### src/rtl/hamming1511_pkg.sv
// Shared Hamming(15,11) widths, code-position tables and bit-placement helpers.
// Code bit i sits at 1-based position i+1; parity occupies the power-of-two positions.
package hamming1511_pkg;

    localparam int DATA_W = 11;
    localparam int CODE_W = 15;
    localparam int SYN_W  = 4;

    // Zero-based codeword bit indices of the parity and data bits.
    localparam int PARITY_POS [SYN_W]  = '{0, 1, 3, 7};
    localparam int DATA_POS   [DATA_W] = '{2, 4, 5, 6, 8, 9, 10, 11, 12, 13, 14};

    typedef logic [CODE_W-1:0] code_t;
    typedef logic [DATA_W-1:0] data_t;
    typedef logic [SYN_W-1:0]  syn_t;

    function automatic data_t extract_data(input code_t cw);
        data_t d;
        d = '0;
        for (int j = 0; j < DATA_W; j++) begin
            d[j] = cw[DATA_POS[j]];
        end
        return d;
    endfunction

    function automatic code_t encode(input data_t d);
        code_t cw;
        logic  p;
        cw = '0;
        for (int j = 0; j < DATA_W; j++) begin
            cw[DATA_POS[j]] = d[j];
        end
        // Parity slots are still zero here, so each parity covers only data bits.
        for (int k = 0; k < SYN_W; k++) begin
            p = 1'b0;
            for (int i = 0; i < CODE_W; i++) begin
                if ((((i + 1) >> k) & 1) != 0) begin
                    p = p ^ cw[i];
                end
            end
            cw[PARITY_POS[k]] = p;
        end
        return cw;
    endfunction

endpackage

### src/rtl/hamming1511_syndrome.sv
// Combinational Hamming(15,11) syndrome: s[k] is the parity of all code bits whose
// 1-based position has bit k set. Zero latency, no flow control.
module hamming1511_syndrome
    import hamming1511_pkg::*;
(
    input  code_t codeword,
    output syn_t  syndrome
);

    always_comb begin
        syndrome = '0;
        for (int k = 0; k < SYN_W; k++) begin
            for (int i = 0; i < CODE_W; i++) begin
                if ((((i + 1) >> k) & 1) != 0) begin
                    syndrome[k] = syndrome[k] ^ codeword[i];
                end
            end
        end
    end

endmodule

### src/rtl/hamming1511_decoder.sv
// Hamming(15,11) single-error-correcting decoder, two-stage pipeline (syndrome, correct), 2-cycle latency.
// Valid/ready on both sides, full throughput; a stalled output freezes both stages and drops in_ready.
module hamming1511_decoder
    import hamming1511_pkg::*;
#(
    parameter int CNT_W = 16
) (
    input  logic              clk,
    input  logic              rst_n,
    input  logic              in_valid,
    output logic              in_ready,
    input  logic [14:0]       in_codeword,
    output logic              out_valid,
    input  logic              out_ready,
    output logic [10:0]       out_data,
    output logic              out_err,
    output logic [3:0]        out_pos,
    input  logic              cnt_clr,
    output logic [CNT_W-1:0]  cnt_words,
    output logic [CNT_W-1:0]  cnt_corr
);

    localparam logic [CNT_W-1:0] CNT_MAX = '1;

    logic  s1_vld;
    code_t s1_cw;
    syn_t  s1_syn;
    syn_t  in_syn;
    logic  s2_vld;
    logic  s2_load;
    logic  in_fire;
    logic  out_fire;
    code_t corr_cw;

    hamming1511_syndrome u_syndrome (
        .codeword (in_codeword),
        .syndrome (in_syn)
    );

    assign out_valid = s2_vld;
    assign out_fire  = s2_vld && out_ready;
    assign s2_load   = !s2_vld || out_ready;
    // Gated by rst_n so the block refuses words while held in reset.
    assign in_ready  = rst_n && (!s1_vld || s2_load);
    assign in_fire   = in_valid && in_ready;

    // A syndrome of s points at 1-based position s, i.e. code bit s-1.
    assign corr_cw = s1_cw ^ ((s1_syn != '0) ? (code_t'(1) << (s1_syn - SYN_W'(1))) : '0);

    always_ff @(posedge clk or negedge rst_n) begin
        if (!rst_n) begin
            s1_vld <= 1'b0;
            s1_cw  <= '0;
            s1_syn <= '0;
        end else if (in_ready) begin
            s1_vld <= in_valid;
            if (in_fire) begin
                s1_cw  <= in_codeword;
                s1_syn <= in_syn;
            end
        end
    end

    always_ff @(posedge clk or negedge rst_n) begin
        if (!rst_n) begin
            s2_vld   <= 1'b0;
            out_data <= '0;
            out_err  <= 1'b0;
            out_pos  <= '0;
        end else if (s2_load) begin
            s2_vld <= s1_vld;
            if (s1_vld) begin
                out_data <= extract_data(corr_cw);
                out_err  <= (s1_syn != '0);
                out_pos  <= s1_syn;
            end
        end
    end

    always_ff @(posedge clk or negedge rst_n) begin
        if (!rst_n) begin
            cnt_words <= '0;
            cnt_corr  <= '0;
        end else if (cnt_clr) begin
            cnt_words <= '0;
            cnt_corr  <= '0;
        end else if (out_fire) begin
            if (cnt_words != CNT_MAX) begin
                cnt_words <= cnt_words + CNT_W'(1);
            end
            if (out_err && (cnt_corr != CNT_MAX)) begin
                cnt_corr <= cnt_corr + CNT_W'(1);
            end
        end
    end

endmodule

### config.mk
export PLATFORM = ihp-sg13g2
export DESIGN_NAME = hamming1511_decoder
export DESIGN_NICKNAME = d
export VERILOG_FILES = /design/src/rtl/hamming1511_pkg.sv /design/src/rtl/hamming1511_syndrome.sv /design/src/rtl/hamming1511_decoder.sv
export SDC_FILE = /design/constraint.sdc
export NUM_CORES = 1
export LEC_CHECK = 0
export BUFFER_PORTS_ARGS = -buffer_cell sg13g2_buf_2
export CORE_AREA = 22 22 154 157
export CTS_BUF_LIST = sg13g2_buf_4
export DETAILED_ROUTE_END_ITERATION = 7
export DIE_AREA = 0 0 176 179
export PLACE_DENSITY = 0.65
export SLEW_MARGIN = 0
export SYNTH_ARGS = -nofsm -noshare
export SYNTH_HDL_FRONTEND = slang
export SYNTH_SLANG_ARGS = --single-unit
### constraint.sdc
create_clock -name clk -period 1.2 [get_ports clk]
set_clock_uncertainty 0.15 [all_clocks]
set_input_delay 0.24 -clock clk [delete_from_list [all_inputs] [get_ports clk]]
set_output_delay 0.24 -clock clk [all_outputs]
set_load 0.01 [all_outputs]
Yosys cells after proc, flatten, opt, wreduce, memory -nomap -nowiden. Index checks and enable logic that the tools add are counted.

Add/sub/neg operators: 3. Equality and inequality tests: 2. Shift operators: 1. Mux-type cells: 7. Bitwise logic cells: 29. Reductions and logical operators: 16.

Operators by type and width (number): two-way mux 16 bit (6); adder 16 x 1 -> 16 bit, second input constant (2); inequality test 16 bit, second input constant (2); XOR 1 bit (28); two-way mux 15 bit (1); << shifter 1 x 4 -> 15 bit, first input constant (1); XOR 15 bit (1); AND reduction 2 bit (4); nonzero test 2 bit (3); logical AND 1 bit (4); nonzero test 4 bit (1); subtractor 4 x 1 -> 4 bit, second input constant (1); zero test 1 bit (2); logical OR 1 bit (2).

Bits in registers: 69. Input port bits: 20. Output and inout port bits: 50. Logic and storage cells: 67.

Depth between registers and ports, before layout. Gate-level depths: netlist of run 1.

Word-level depth: 7. Gate-level depth with buffers: 7. Gate-level depth less buffers: 5.

Modules after synthesis. From an unflattened synthesis of run 1, not the netlist that was laid out.

Cells, all modules: 345. Area, all modules: 6167.1 µm².

Modules (own cells, without submodules): hamming1511_decoder (instances 1, cells an instance 323, area each 5847.8 µm², sequential area each 3184.3 µm²); hamming1511_syndrome (instances 1, cells an instance 22, area each 319.3 µm², sequential area each 0.0 µm²).

Worst setup path before layout of run 1. Ideal clock, no wire load.

Path kind: register to register. Start point: register cnt_corr[2]. End point: register cnt_corr[10]. Setup time: 124 ps. Arrival: 970 ps. Data required time: 926 ps. Path slack: -43 ps. Cell stages (with the launch flop): 6. Buffers on the path: 0. Period minus slack after synthesis: 1243 ps. Path through: dfrbpq_1 nand4_1 or3_1 nor4_2 xnor2_1 nor2_1.

Longest elaborated chain between the ends: 4. Elaborated cells on any way between the ends: 8. Classes of those cells: add/sub (1); eq/ne (1); mux (3); reduce/logical (3).

Ends and longest elaborated chain: from (decl) (RTL line hamming1511_decoder.sv:20) `output logic [CNT_W-1:0] cnt_corr`; from (signal assigned) (RTL line hamming1511_decoder.sv:92) `cnt_corr <= cnt_corr + CNT_W'(1);`; adder 16 x 1 -> 16 bit or inequality test 16 bit (tied branches) (RTL line hamming1511_decoder.sv:92, hamming1511_decoder.sv:91); two-way mux 16 bit or logical AND 1 bit (tied branches) (RTL line hamming1511_decoder.sv:91) `if (out_err && (cnt_corr != CNT_MAX)) begin`; two-way mux 16 bit or nonzero test 2 bit (tied branches); two-way mux 16 bit or AND reduction 2 bit (tied branches).

Parallel ways exist; a longest one is shown, timed or not. The select of a mux whose other input is x is not followed. A chain may end at the register's enable or synchronous reset.

Worst setup path after layout of run 1.
Start point: register cnt_words[7]. End point: register cnt_words[12].

Longest elaborated chain between the ends: 4. Elaborated cells on any way between the ends: 7. Classes of those cells: add/sub (1); eq/ne (1); mux (3); reduce/logical (2).

Ends and longest elaborated chain: from (decl) (RTL line hamming1511_decoder.sv:19) `output logic [CNT_W-1:0] cnt_words,`; from (signal assigned) (RTL line hamming1511_decoder.sv:89) `cnt_words <= cnt_words + CNT_W'(1);`; adder 16 x 1 -> 16 bit (RTL line hamming1511_decoder.sv:89); two-way mux 16 bit (RTL line hamming1511_decoder.sv:88) `if (cnt_words != CNT_MAX) begin`; two-way mux 16 bit (RTL line hamming1511_decoder.sv:87) `end else if (out_fire) begin`; two-way mux 16 bit (RTL line hamming1511_decoder.sv:84) `end else if (cnt_clr) begin`.

Parallel ways exist; a longest one is shown, timed or not. The select of a mux whose other input is x is not followed.

==> out/metrics.csv, run 1 <==
metric;value;unit
CTS tree;built;
arrival time worst endpoint;1.23;ns
unrepaired setup endpoints after global routing;true;
Metal4 Routed Length;48;µm
DR pass1 iterations;4;
Chip Width;176;µm
Distinct cells, synth;27;
num rows;35;
Metal3 WL;5340;µm
flops & latches, synth;65;
Setup WS post-layout;-0.0118;ns
Clock Pin Slew Worst Setup and Hold Paths;0.05;ns
Min Hold Slack;0.0235;ns
Synth top cells by count;65 x dfrbpq_1, 33 x nand2_1, 32 x xnor2_1, 31 x nor2_1, 25 x o21ai_1;
Port Buffers;69;
leakage;632;nW
# IOs;70;
Final period util;101;%
layout cell share with drive strength beyond 1;28.1;%
Worst Tran Pin Value;0.254;ns
area leader, netlist;dfrbpq_1;
MaxCap Viol Count;0;
maximum VDD drop;6.35;mV
Max FO, Critical Path;5;
Avg Inst Size Synth;18.0;µm²
largest net degree at the start of global routing;17;
first-pass GRT wire length;18800;µm
Vias;2822;
Net Count, Synth;350;
slowest stage delay, CP;0.18;ns
Final min period;1.21;ns
Seq/Total Area, Yosys;53.5;%
min-delay worst type;primary input to register;
drt drc;0;
routability congestion estimate;0.544;
worst skew pair latency;0.29;ns
clk sink count;65;
Pwr per Cell Area;708;nW/µm²
Worst EP required;1.22;ns
H-tree depth;4;
Slew Limit Fails;0;
Yosys warning count;1;
ANT cells;0;
Post-Syn Instances;330;
DR top layer;Metal4;
Initial Utilization;34.2;%
vias in the first global route;2964;
DRT antenna net count;0;
drt via density;5.37;
Root Buffer;buf_4;
Fmax achieved;0.825;GHz
mapped cell area;5950;µm²
wl on Metal2;6780;µm
critical path endpoint category;register;
area share of the largest cell type after synthesis;53.5;%
ranking of synthesized cells by area;dfrbpq_1 53%, xnor2_1 7.8%, mux2_1 4.9%;
Tapcells;0;
DP Wirelength;9470;µm
All-Layer GR Usage;5.39;%
Buf/Inv on CP;2;
delay-heaviest family, CP;simple AND/OR/NAND/NOR gates;
Worst setup SP type;register;
antenna violations before repair;0;
run status;finished with violations;
Slowest-stage cell, CP;dfrbpq_1;
CTS Buf Count;17;
CORE AREA;17400;µm²
crit path kind;register to register;
Max clock buf depth;2;
Hold Fails Final Rpt;0;
Final Util;45.7;%
Detailed Route WL;12200;µm
Total Die Area;31500;µm²
total gr overflow;0;
Die Height;179;µm
leading cell type by number of instances after synthesis;dfrbpq_1;
failing checks;max-fanout violations, negative setup slack;
Slew headroom;89.9;%
initial DRC count;107;
Main synth FF type;dfrbpq_1;
Area Growth Syn to Fin;33.6;%
max-fanout violation count;1;
WL/cell;23.1;µm
final layout net count;533;
final setup fails;1;
Cell Chain, Critical Path;nand4_1, buf_2, nor3_2, buf_1, nand3_1, xnor2_1, nor2_1;
per-stage QoR:
step	power, W	cells	area (µm²)	TNS [ns]	worst slack [ns]
global placement	0.00455	466	7140	-0.989	-0.0884
CTS	0.00567	507	7580	-0.0415	-0.0372
floorplan	0.00410	330	5970	-0.0449	-0.0172
finish	0.00563	526	7960	-0.0118	-0.0118
detailed placement	0.00456	467	7150	-1.41	-0.122
global route	0.00589	526	7960	-0.784	-0.0963
layout make-up:
type / count / area (µm²)
clock buffers: 17 / 247
repair buffers: 175 / 1650
clock inverters: 15 / 81.6
multi-input cells: 243 / 2710
flip-flops and latches: 65 / 3210
fillers: 1053 / 9440
inverters: 11 / 59.9
cells by family after synthesis:
logic type	share of synthesized area (%)
AOI/OAI and AO/OA	6.49
xor gates and xnor gates	11.7
buffers and inverters	2.41
DFF	53.5
muxes	4.88
and+or+nand+nor	21.1
registers in the layout (all words and copies together) (netlist names):
name,count
out_err,1
out_pos,4
out_data,11
cnt_words,16
cnt_corr,16
s1_vld,1
s1_cw,11
out_valid,1
s1_syn,4
metal layers:
metal / up-vias / track usage (%)
Metal2: 1239 / 13.8
Metal4: 0 / 0
Metal1: 1565 / -
Metal5: - / 0
Metal3: 18 / 8.43
cells in the final DEF (no fill, tap or decap), types with 7 or more instances in the layout:
master	n
a21oi_1	13
dfrbpq_2	13
buf_1	70
nand3_1	13
buf_2	85
inv_1	26
o21ai_1	25
xor2_1	16
dlygate4sd3_1	8
nor2_1	25
buf_4	22
nor3_2	10
xnor2_1	32
nand2_1	31
buf_8	7
dfrbpq_1	52
mux2_1	16
nand4_1	12
path summary, 6_finish.rpt:
check / startpoint / slack (ns) / end / cells after the start
max: cnt_words[7] / -0.01 / cnt_words[12] / 7
min: in_codeword[9] / 0.02 / s1_cw[9] / 2
max reg2reg: cnt_words[7] / -0.01 / cnt_words[12] / 7
min reg2reg: out_data[3] / 0.14 / out_data[3] / 2
max in group asynchronous: rst_n / 0.34 / s1_cw[6] / 5
min in group asynchronous: rst_n / 0.11 / s1_syn[2] / 2
power by group:
group	switching (W)	total, W	internal, W
sequential	0.000163	0.00359	0.00342
clock	0.000547	0.00110	0.000552
combinational	0.000462	0.000946	0.000483
timing repair:
| item | CTS | global route |
|---|---|---|
| setup buffers | 6 | 14 |
| setup endpoints to repair | 10 | 48 |
| pin swaps | 5 | 30 |
| gates resized for setup | 4 | 44 |
| hold buffers | 3 | 5 |
| gates cloned | 0 | 0 |
| hold endpoints to repair | 4 | 5 |
Power figures use the tool's default switching activity.
==> run 2, diff against run 1 <==
--- a/config.mk
+++ b/config.mk
@@ -6,11 +6,11 @@
 export NUM_CORES = 1
 export LEC_CHECK = 0
 export BUFFER_PORTS_ARGS = -buffer_cell sg13g2_buf_2
-export CORE_AREA = 22 22 154 157
+export CORE_AREA = 22 22 132 135
 export CTS_BUF_LIST = sg13g2_buf_4
 export DETAILED_ROUTE_END_ITERATION = 7
-export DIE_AREA = 0 0 176 179
-export PLACE_DENSITY = 0.65
+export DIE_AREA = 0 0 154 157
+export PLACE_DENSITY = 0.85
 export SLEW_MARGIN = 0
 export SYNTH_ARGS = -nofsm -noshare
 export SYNTH_HDL_FRONTEND = slang
==> run 2 against run 1 <==
Effect of this change:
- the run still ends with max-fanout violations, negative setup slack unresolved
- setup slack worse by 0.061 ns
- sequential power barely moved
- largest cell class unchanged
- design area shrank 1.9%
==> out/metrics.csv, run 2 (synthesis results as in run 1) <==
metric;value;unit
total gr overflow;0;
max-fanout violation count;1;
clk sink count;65;
All-Layer GR Usage;6.96;%
leakage;312;nW
Max clock buf depth;2;
CTS Buf Count;17;
most frequent cells in the layout;87 x buf_2, 73 x buf_1, 59 x dfrbpq_1, 32 x xnor2_1, 31 x nand2_1;
Port Buffers;69;
Detailed Route WL;12400;µm
ANT cells;0;
antenna violations before repair;0;
DR pass1 iterations;5;
CTS tree;built;
Largest regs;cnt_corr (16), cnt_words (16);
RR Startpoint;cnt_corr[1];
Worst EP required;1.21;ns
Initial Utilization;49.4;%
CORE AREA;12000;µm²
num rows;29;
drt via density;5.67;
Hold Fails Final Rpt;0;
MaxCap Viol Count;0;
Area Growth Syn to Fin;31.0;%
Cell Count Post-Placement;465;
Root Buffer;buf_4;
Final min period;1.27;ns
worst r2r dst;cnt_corr[11];
crit path launch;cnt_corr[1];
Clock Pin Slew Worst Setup and Hold Paths;0.04;ns
Chip Width;154;µm
# IOs;70;
crit path kind;register to register;
final setup fails;14;
critical path endpoint category;register;
Tapcells;0;
Worst Tran Pin Value;0.234;ns
drt drc;0;
area post-placement;7100;µm²
Pwr per Cell Area;721;nW/µm²
Setup WS post-layout;-0.0723;ns
maximum VDD drop;9.39;mV
initial DRC count;177;
vias in the first global route;2954;
DRT antenna net count;0;
Total Die Area;24200;µm²
WL/cell;23.8;µm
Worst setup SP type;register;
first-pass GRT wire length;18900;µm
routability congestion estimate;0.557;
Final period util;106;%
arrival time worst endpoint;1.28;ns
largest net degree at the start of global routing;17;
fin cells;520;
Die Height;157;µm
failing checks;max-fanout violations, negative setup slack;
Worst setup endpoint;cnt_corr[11];
H-tree depth;4;
Max FO, Critical Path;4;
commonest non-fill, non-tap cell in the layout;buf_2;
run status;finished with violations;
min-delay worst type;primary input to register;
worst skew pair latency;0.28;ns
post-route cell area;7800;µm²
layout cell share with drive strength beyond 1;26.3;%
Setup TNS Final;-0.587;ns
Vias;2947;
Fmax achieved;0.786;GHz
Slew headroom;90.7;%
unrepaired setup endpoints after global routing;true;
DP Wirelength;9590;µm
final layout net count;527;
Slew Limit Fails;0;
total power;0.00563;W
Final Util;64.7;%
Worst Reg-to-Reg Cells;7;
R2R Setup Slk;-0.07;ns
==> run 2: cell count changes in the layout (fill, tap and decap cells not counted) <==
cell / before / now
dfrbpq_1: 52 / 59
dlygate4sd3_1: 8 / 3
nor2b_1: 6 / 7
nor2_2: 6 / 4
a21oi_2: 0 / 3
dfrbpq_2: 13 / 6
buf_4: 22 / 18
nor2b_2: 1 / 0
buf_1: 70 / 73
nor2_1: 25 / 27
a21oi_1: 13 / 10
buf_8: 7 / 5
buf_2: 85 / 87
==> run 2: worst min-delay path by stage <==
stage                          from     endpoint  slack [ns]  cells after the start
floorplan                    s1_vld    out_valid        0.13                      2
global placement        out_data[4]  out_data[4]        0.12                      2
finish                      cnt_clr  cnt_corr[1]        0.03                      3
global route        in_codeword[11]    s1_cw[11]      0.0006                      2
CTS                  in_codeword[5]     s1_cw[5]       0.006                      2
detailed placement      out_data[5]  out_data[5]        0.13                      2
==> run 2: layer usage <==
layer	global-route usage [%]	routed length, µm	vias up
Metal1	-	-	1553
Metal2	18.1	6750	1309
Metal3	10.7	5250	82
Metal4	0.0586	379	3
Metal5	0	20	-
==> run 2: area by class of cell <==
| cell class | count | area (µm²) |
|---|---|---|
| flip-flops and latches | 65 | 3200 |
| multi-input cells | 243 | 2720 |
| clock buffers | 17 | 247 |
| fillers | 615 | 4250 |
| repair buffers | 169 | 1500 |
| inverters | 11 | 59.9 |
| clock inverters | 15 | 81.6 |
==> run 2: through the flow <==
step | hold WS, ns | setup WS (ns)
2_1_floorplan | 0.132 | -0.0172
3_3_place_gp | 0.123 | -0.0708
3_5_place_dp | 0.129 | -0.114
4_1_cts | 0.00637 | -0.0779
5_1_grt | 0.000572 | -0.163
6_report | 0.0253 | -0.0723
==> run 2: repair_timing <==
action,CTS,global route
setup buffers,10,11
endpoints found under the hold margin,0,3
endpoints found under the setup margin,13,48
hold buffers,0,3
pin swaps,10,24
resized for setup,11,30
==> run 2: worst max-delay path, cell delays in order, from the launching register on <==
cell and delay (ns):
dfrbpq_1 0.19, nand4_1 0.16, buf_2 0.12, or3_1 0.19, buf_1 0.09, nor3_2 0.10
xnor2_1 0.11, nor2_1 0.04
==> run 2: where the power goes <==
group	total [W]	switching [W]	internal (W)
combinational	0.000952	0.000469	0.000482
clock	0.00109	0.000536	0.000552
sequential	0.00359	0.000165	0.00342
total	0.00563	0.00117	0.00446
==> run 3, diff against run 2 <==
--- a/config.mk
+++ b/config.mk
@@ -7,10 +7,11 @@
 export LEC_CHECK = 0
 export BUFFER_PORTS_ARGS = -buffer_cell sg13g2_buf_2
 export CORE_AREA = 22 22 132 135
-export CTS_BUF_LIST = sg13g2_buf_4
+export CTS_BUF_LIST = sg13g2_buf_4 sg13g2_buf_8
 export DETAILED_ROUTE_END_ITERATION = 7
 export DIE_AREA = 0 0 154 157
 export PLACE_DENSITY = 0.85
+export RECOVER_POWER = 50
 export SLEW_MARGIN = 0
 export SYNTH_ARGS = -nofsm -noshare
 export SYNTH_HDL_FRONTEND = slang
==> run 3 against run 2 <==
Effect of this change:
- the run still ends with max-fanout violations, negative setup slack unresolved
- critical path type unchanged
- design area is 2.4% higher
- worst hold slack gained 0.041 ns
- maximum frequency decreased by 4.3%
- highest routed layer is now Metal4
- non-clock buffer count fell by 3
- count of clock-buffer cells in the layout unchanged
- final cell count decreased by 0.58%
- combinational power decreased by 0.4%
- clock power increased by 54%
- largest cell class unchanged
- sequential power barely moved
- sequential cell count unchanged
==> out/metrics.csv, run 3 (synthesis results as in run 1) <==
metric;value;unit
Final min period;1.33;ns
Cell Count Post-Placement;465;
Slew Limit Fails;0;
vias in the first global route;2959;
Worst EP required;1.26;ns
max-fanout violation count;1;
num rows;29;
run status;finished with violations;
arrival time worst endpoint;1.39;ns
WL/cell;24.3;µm
leakage;313;nW
ANT cells;0;
Setup WS post-layout;-0.129;ns
H-tree depth;4;
Root Buffer;buf_4;
Max FO, Critical Path;5;
Initial Utilization;49.4;%
Total Die Area;24200;µm²
CORE AREA;12000;µm²
drt drc;0;
fin cells;517;
Slew headroom;90.9;%
Worst Tran Pin Value;0.227;ns
DP Wirelength;9590;µm
DRT antenna net count;0;
area post-placement;7100;µm²
Fmax achieved;0.752;GHz
worst r2r dst;cnt_words[10];
worst skew pair latency;0.33;ns
Port Buffers;69;
Clock Pin Slew Worst Setup and Hold Paths;0.04;ns
crit path launch;out_valid;
first-pass GRT wire length;19100;µm
crit path kind;register to register;
largest net degree at the start of global routing;17;
most frequent cells in the layout;82 x buf_2, 64 x buf_1, 59 x dfrbpq_1, 33 x nand2_1, 32 x xnor2_1;
Worst setup endpoint;cnt_words[10];
MaxCap Viol Count;0;
Worst setup SP type;register;
Place WS;-0.114;ns
Final period util;111;%
routability congestion estimate;0.557;
final setup fails;14;
Hold Fails Final Rpt;0;
Largest regs;cnt_corr (16), cnt_words (16);
CTS Buf Count;17;
commonest non-fill, non-tap cell in the layout;buf_2;
Area Growth Syn to Fin;34.2;%
Tapcells;0;
post-route cell area;7990;µm²
Slowest-stage cell, CP;nor3_2;
Die Height;157;µm
Worst path depth;6;
All-Layer GR Usage;7.12;%
Chip Width;154;µm
initial DRC count;228;
Detailed Route WL;12600;µm
Setup TNS Final;-0.421;ns
delay-heaviest family, CP;simple AND/OR/NAND/NOR gates;
antenna violations before repair;0;
min-delay worst type;primary input to register;
layout cell share with drive strength beyond 1;24.8;%
Worst Reg-to-Reg Cells;6;
R2R Setup Slk;-0.13;ns
Max clock buf depth;2;
Buf/Inv on CP;1;
maximum VDD drop;11.4;mV
DR pass1 iterations;5;
failing checks;max-fanout violations, negative setup slack;
drt via density;5.64;
RR Startpoint;out_valid;
# IOs;70;
Cell Chain, Critical Path;buf_2, nand2_1, nor3_2, nand4_1, xor2_1, nor2_1;
clk sink count;65;
CTS tree;built;
Pwr per Cell Area;779;nW/µm²
Vias;2918;
unrepaired setup endpoints after global routing;true;
final layout net count;524;
total gr overflow;0;
slowest stage delay, CP;0.22;ns
critical path endpoint category;register;
==> run 3: metal layers <==
metal | global-route usage [%] | wire length, µm | part of all wire (%) | up-vias
Metal3 | 10.8 | 5310 | 42 | 77
Metal1 | - | - | - | 1542
Metal2 | 18.6 | 6840 | 54 | 1299
Metal5 | 0 | 0 | 0 | -
Metal4 | 0.0977 | 433 | 3.4 | 0
==> run 3: power by group <==
| part | total, W | internal (W) | switching [W] |
|---|---|---|---|
| Clock | 0.00168 | 0.00104 | 0.000644 |
| Sequential | 0.00360 | 0.00343 | 0.000166 |
| Combinational | 0.000948 | 0.000483 | 0.000465 |
| Total | 0.00623 | 0.00495 | 0.00127 |
==> run 3: timing repair <==
| item | in CTS | in global routing |
|---|---|---|
| setup buffers | 6 | 8 |
| gates resized for setup | 10 | 37 |
| endpoints found under the hold margin | 12 | 0 |
| setup endpoints to repair | 14 | 47 |
| pin swaps | 9 | 30 |
| hold buffers | 12 | 0 |
==> run 3: how the worst min path moves through the flow <==
stage	end	cells after the start	slack, ns	startpoint
final	s1_vld	3	0.07	rst_n
after global routing	s1_vld	3	0.06	rst_n
after CTS	s1_vld	3	0.04	rst_n
after detailed placement	out_data[5]	2	0.13	out_data[5]
after global placement	out_data[4]	2	0.12	out_data[4]
after floorplan	out_valid	2	0.13	s1_vld
==> run 3: layout make-up <==
type                    count  area (µm²)
fillers                   569        4060
flip-flops and latches     65        3200
multi-input cells         243        2680
repair buffers            166        1590
clock buffers              17         392
clock inverters            15        81.6
inverters                  11        59.9
==> run 3: worst register-to-register path: stages, from the launching register on <==
cell	delay, ns
dfrbpq_2	0.19
buf_2	0.08
nand2_1	0.14
nor3_2	0.22
nand4_1	0.21
xor2_1	0.16
nor2_1	0.07
==> run 3: stage by stage <==
step,total power (W),hold WS [ns],util [%]
after floorplan,0.00410,0.132,-
after global placement,0.00451,0.123,58.9
after detailed placement,0.00454,0.129,58.9
after CTS,0.00626,0.0386,65.0
after global routing,0.00648,0.0561,66.3
final,0.00623,0.0664,66.3
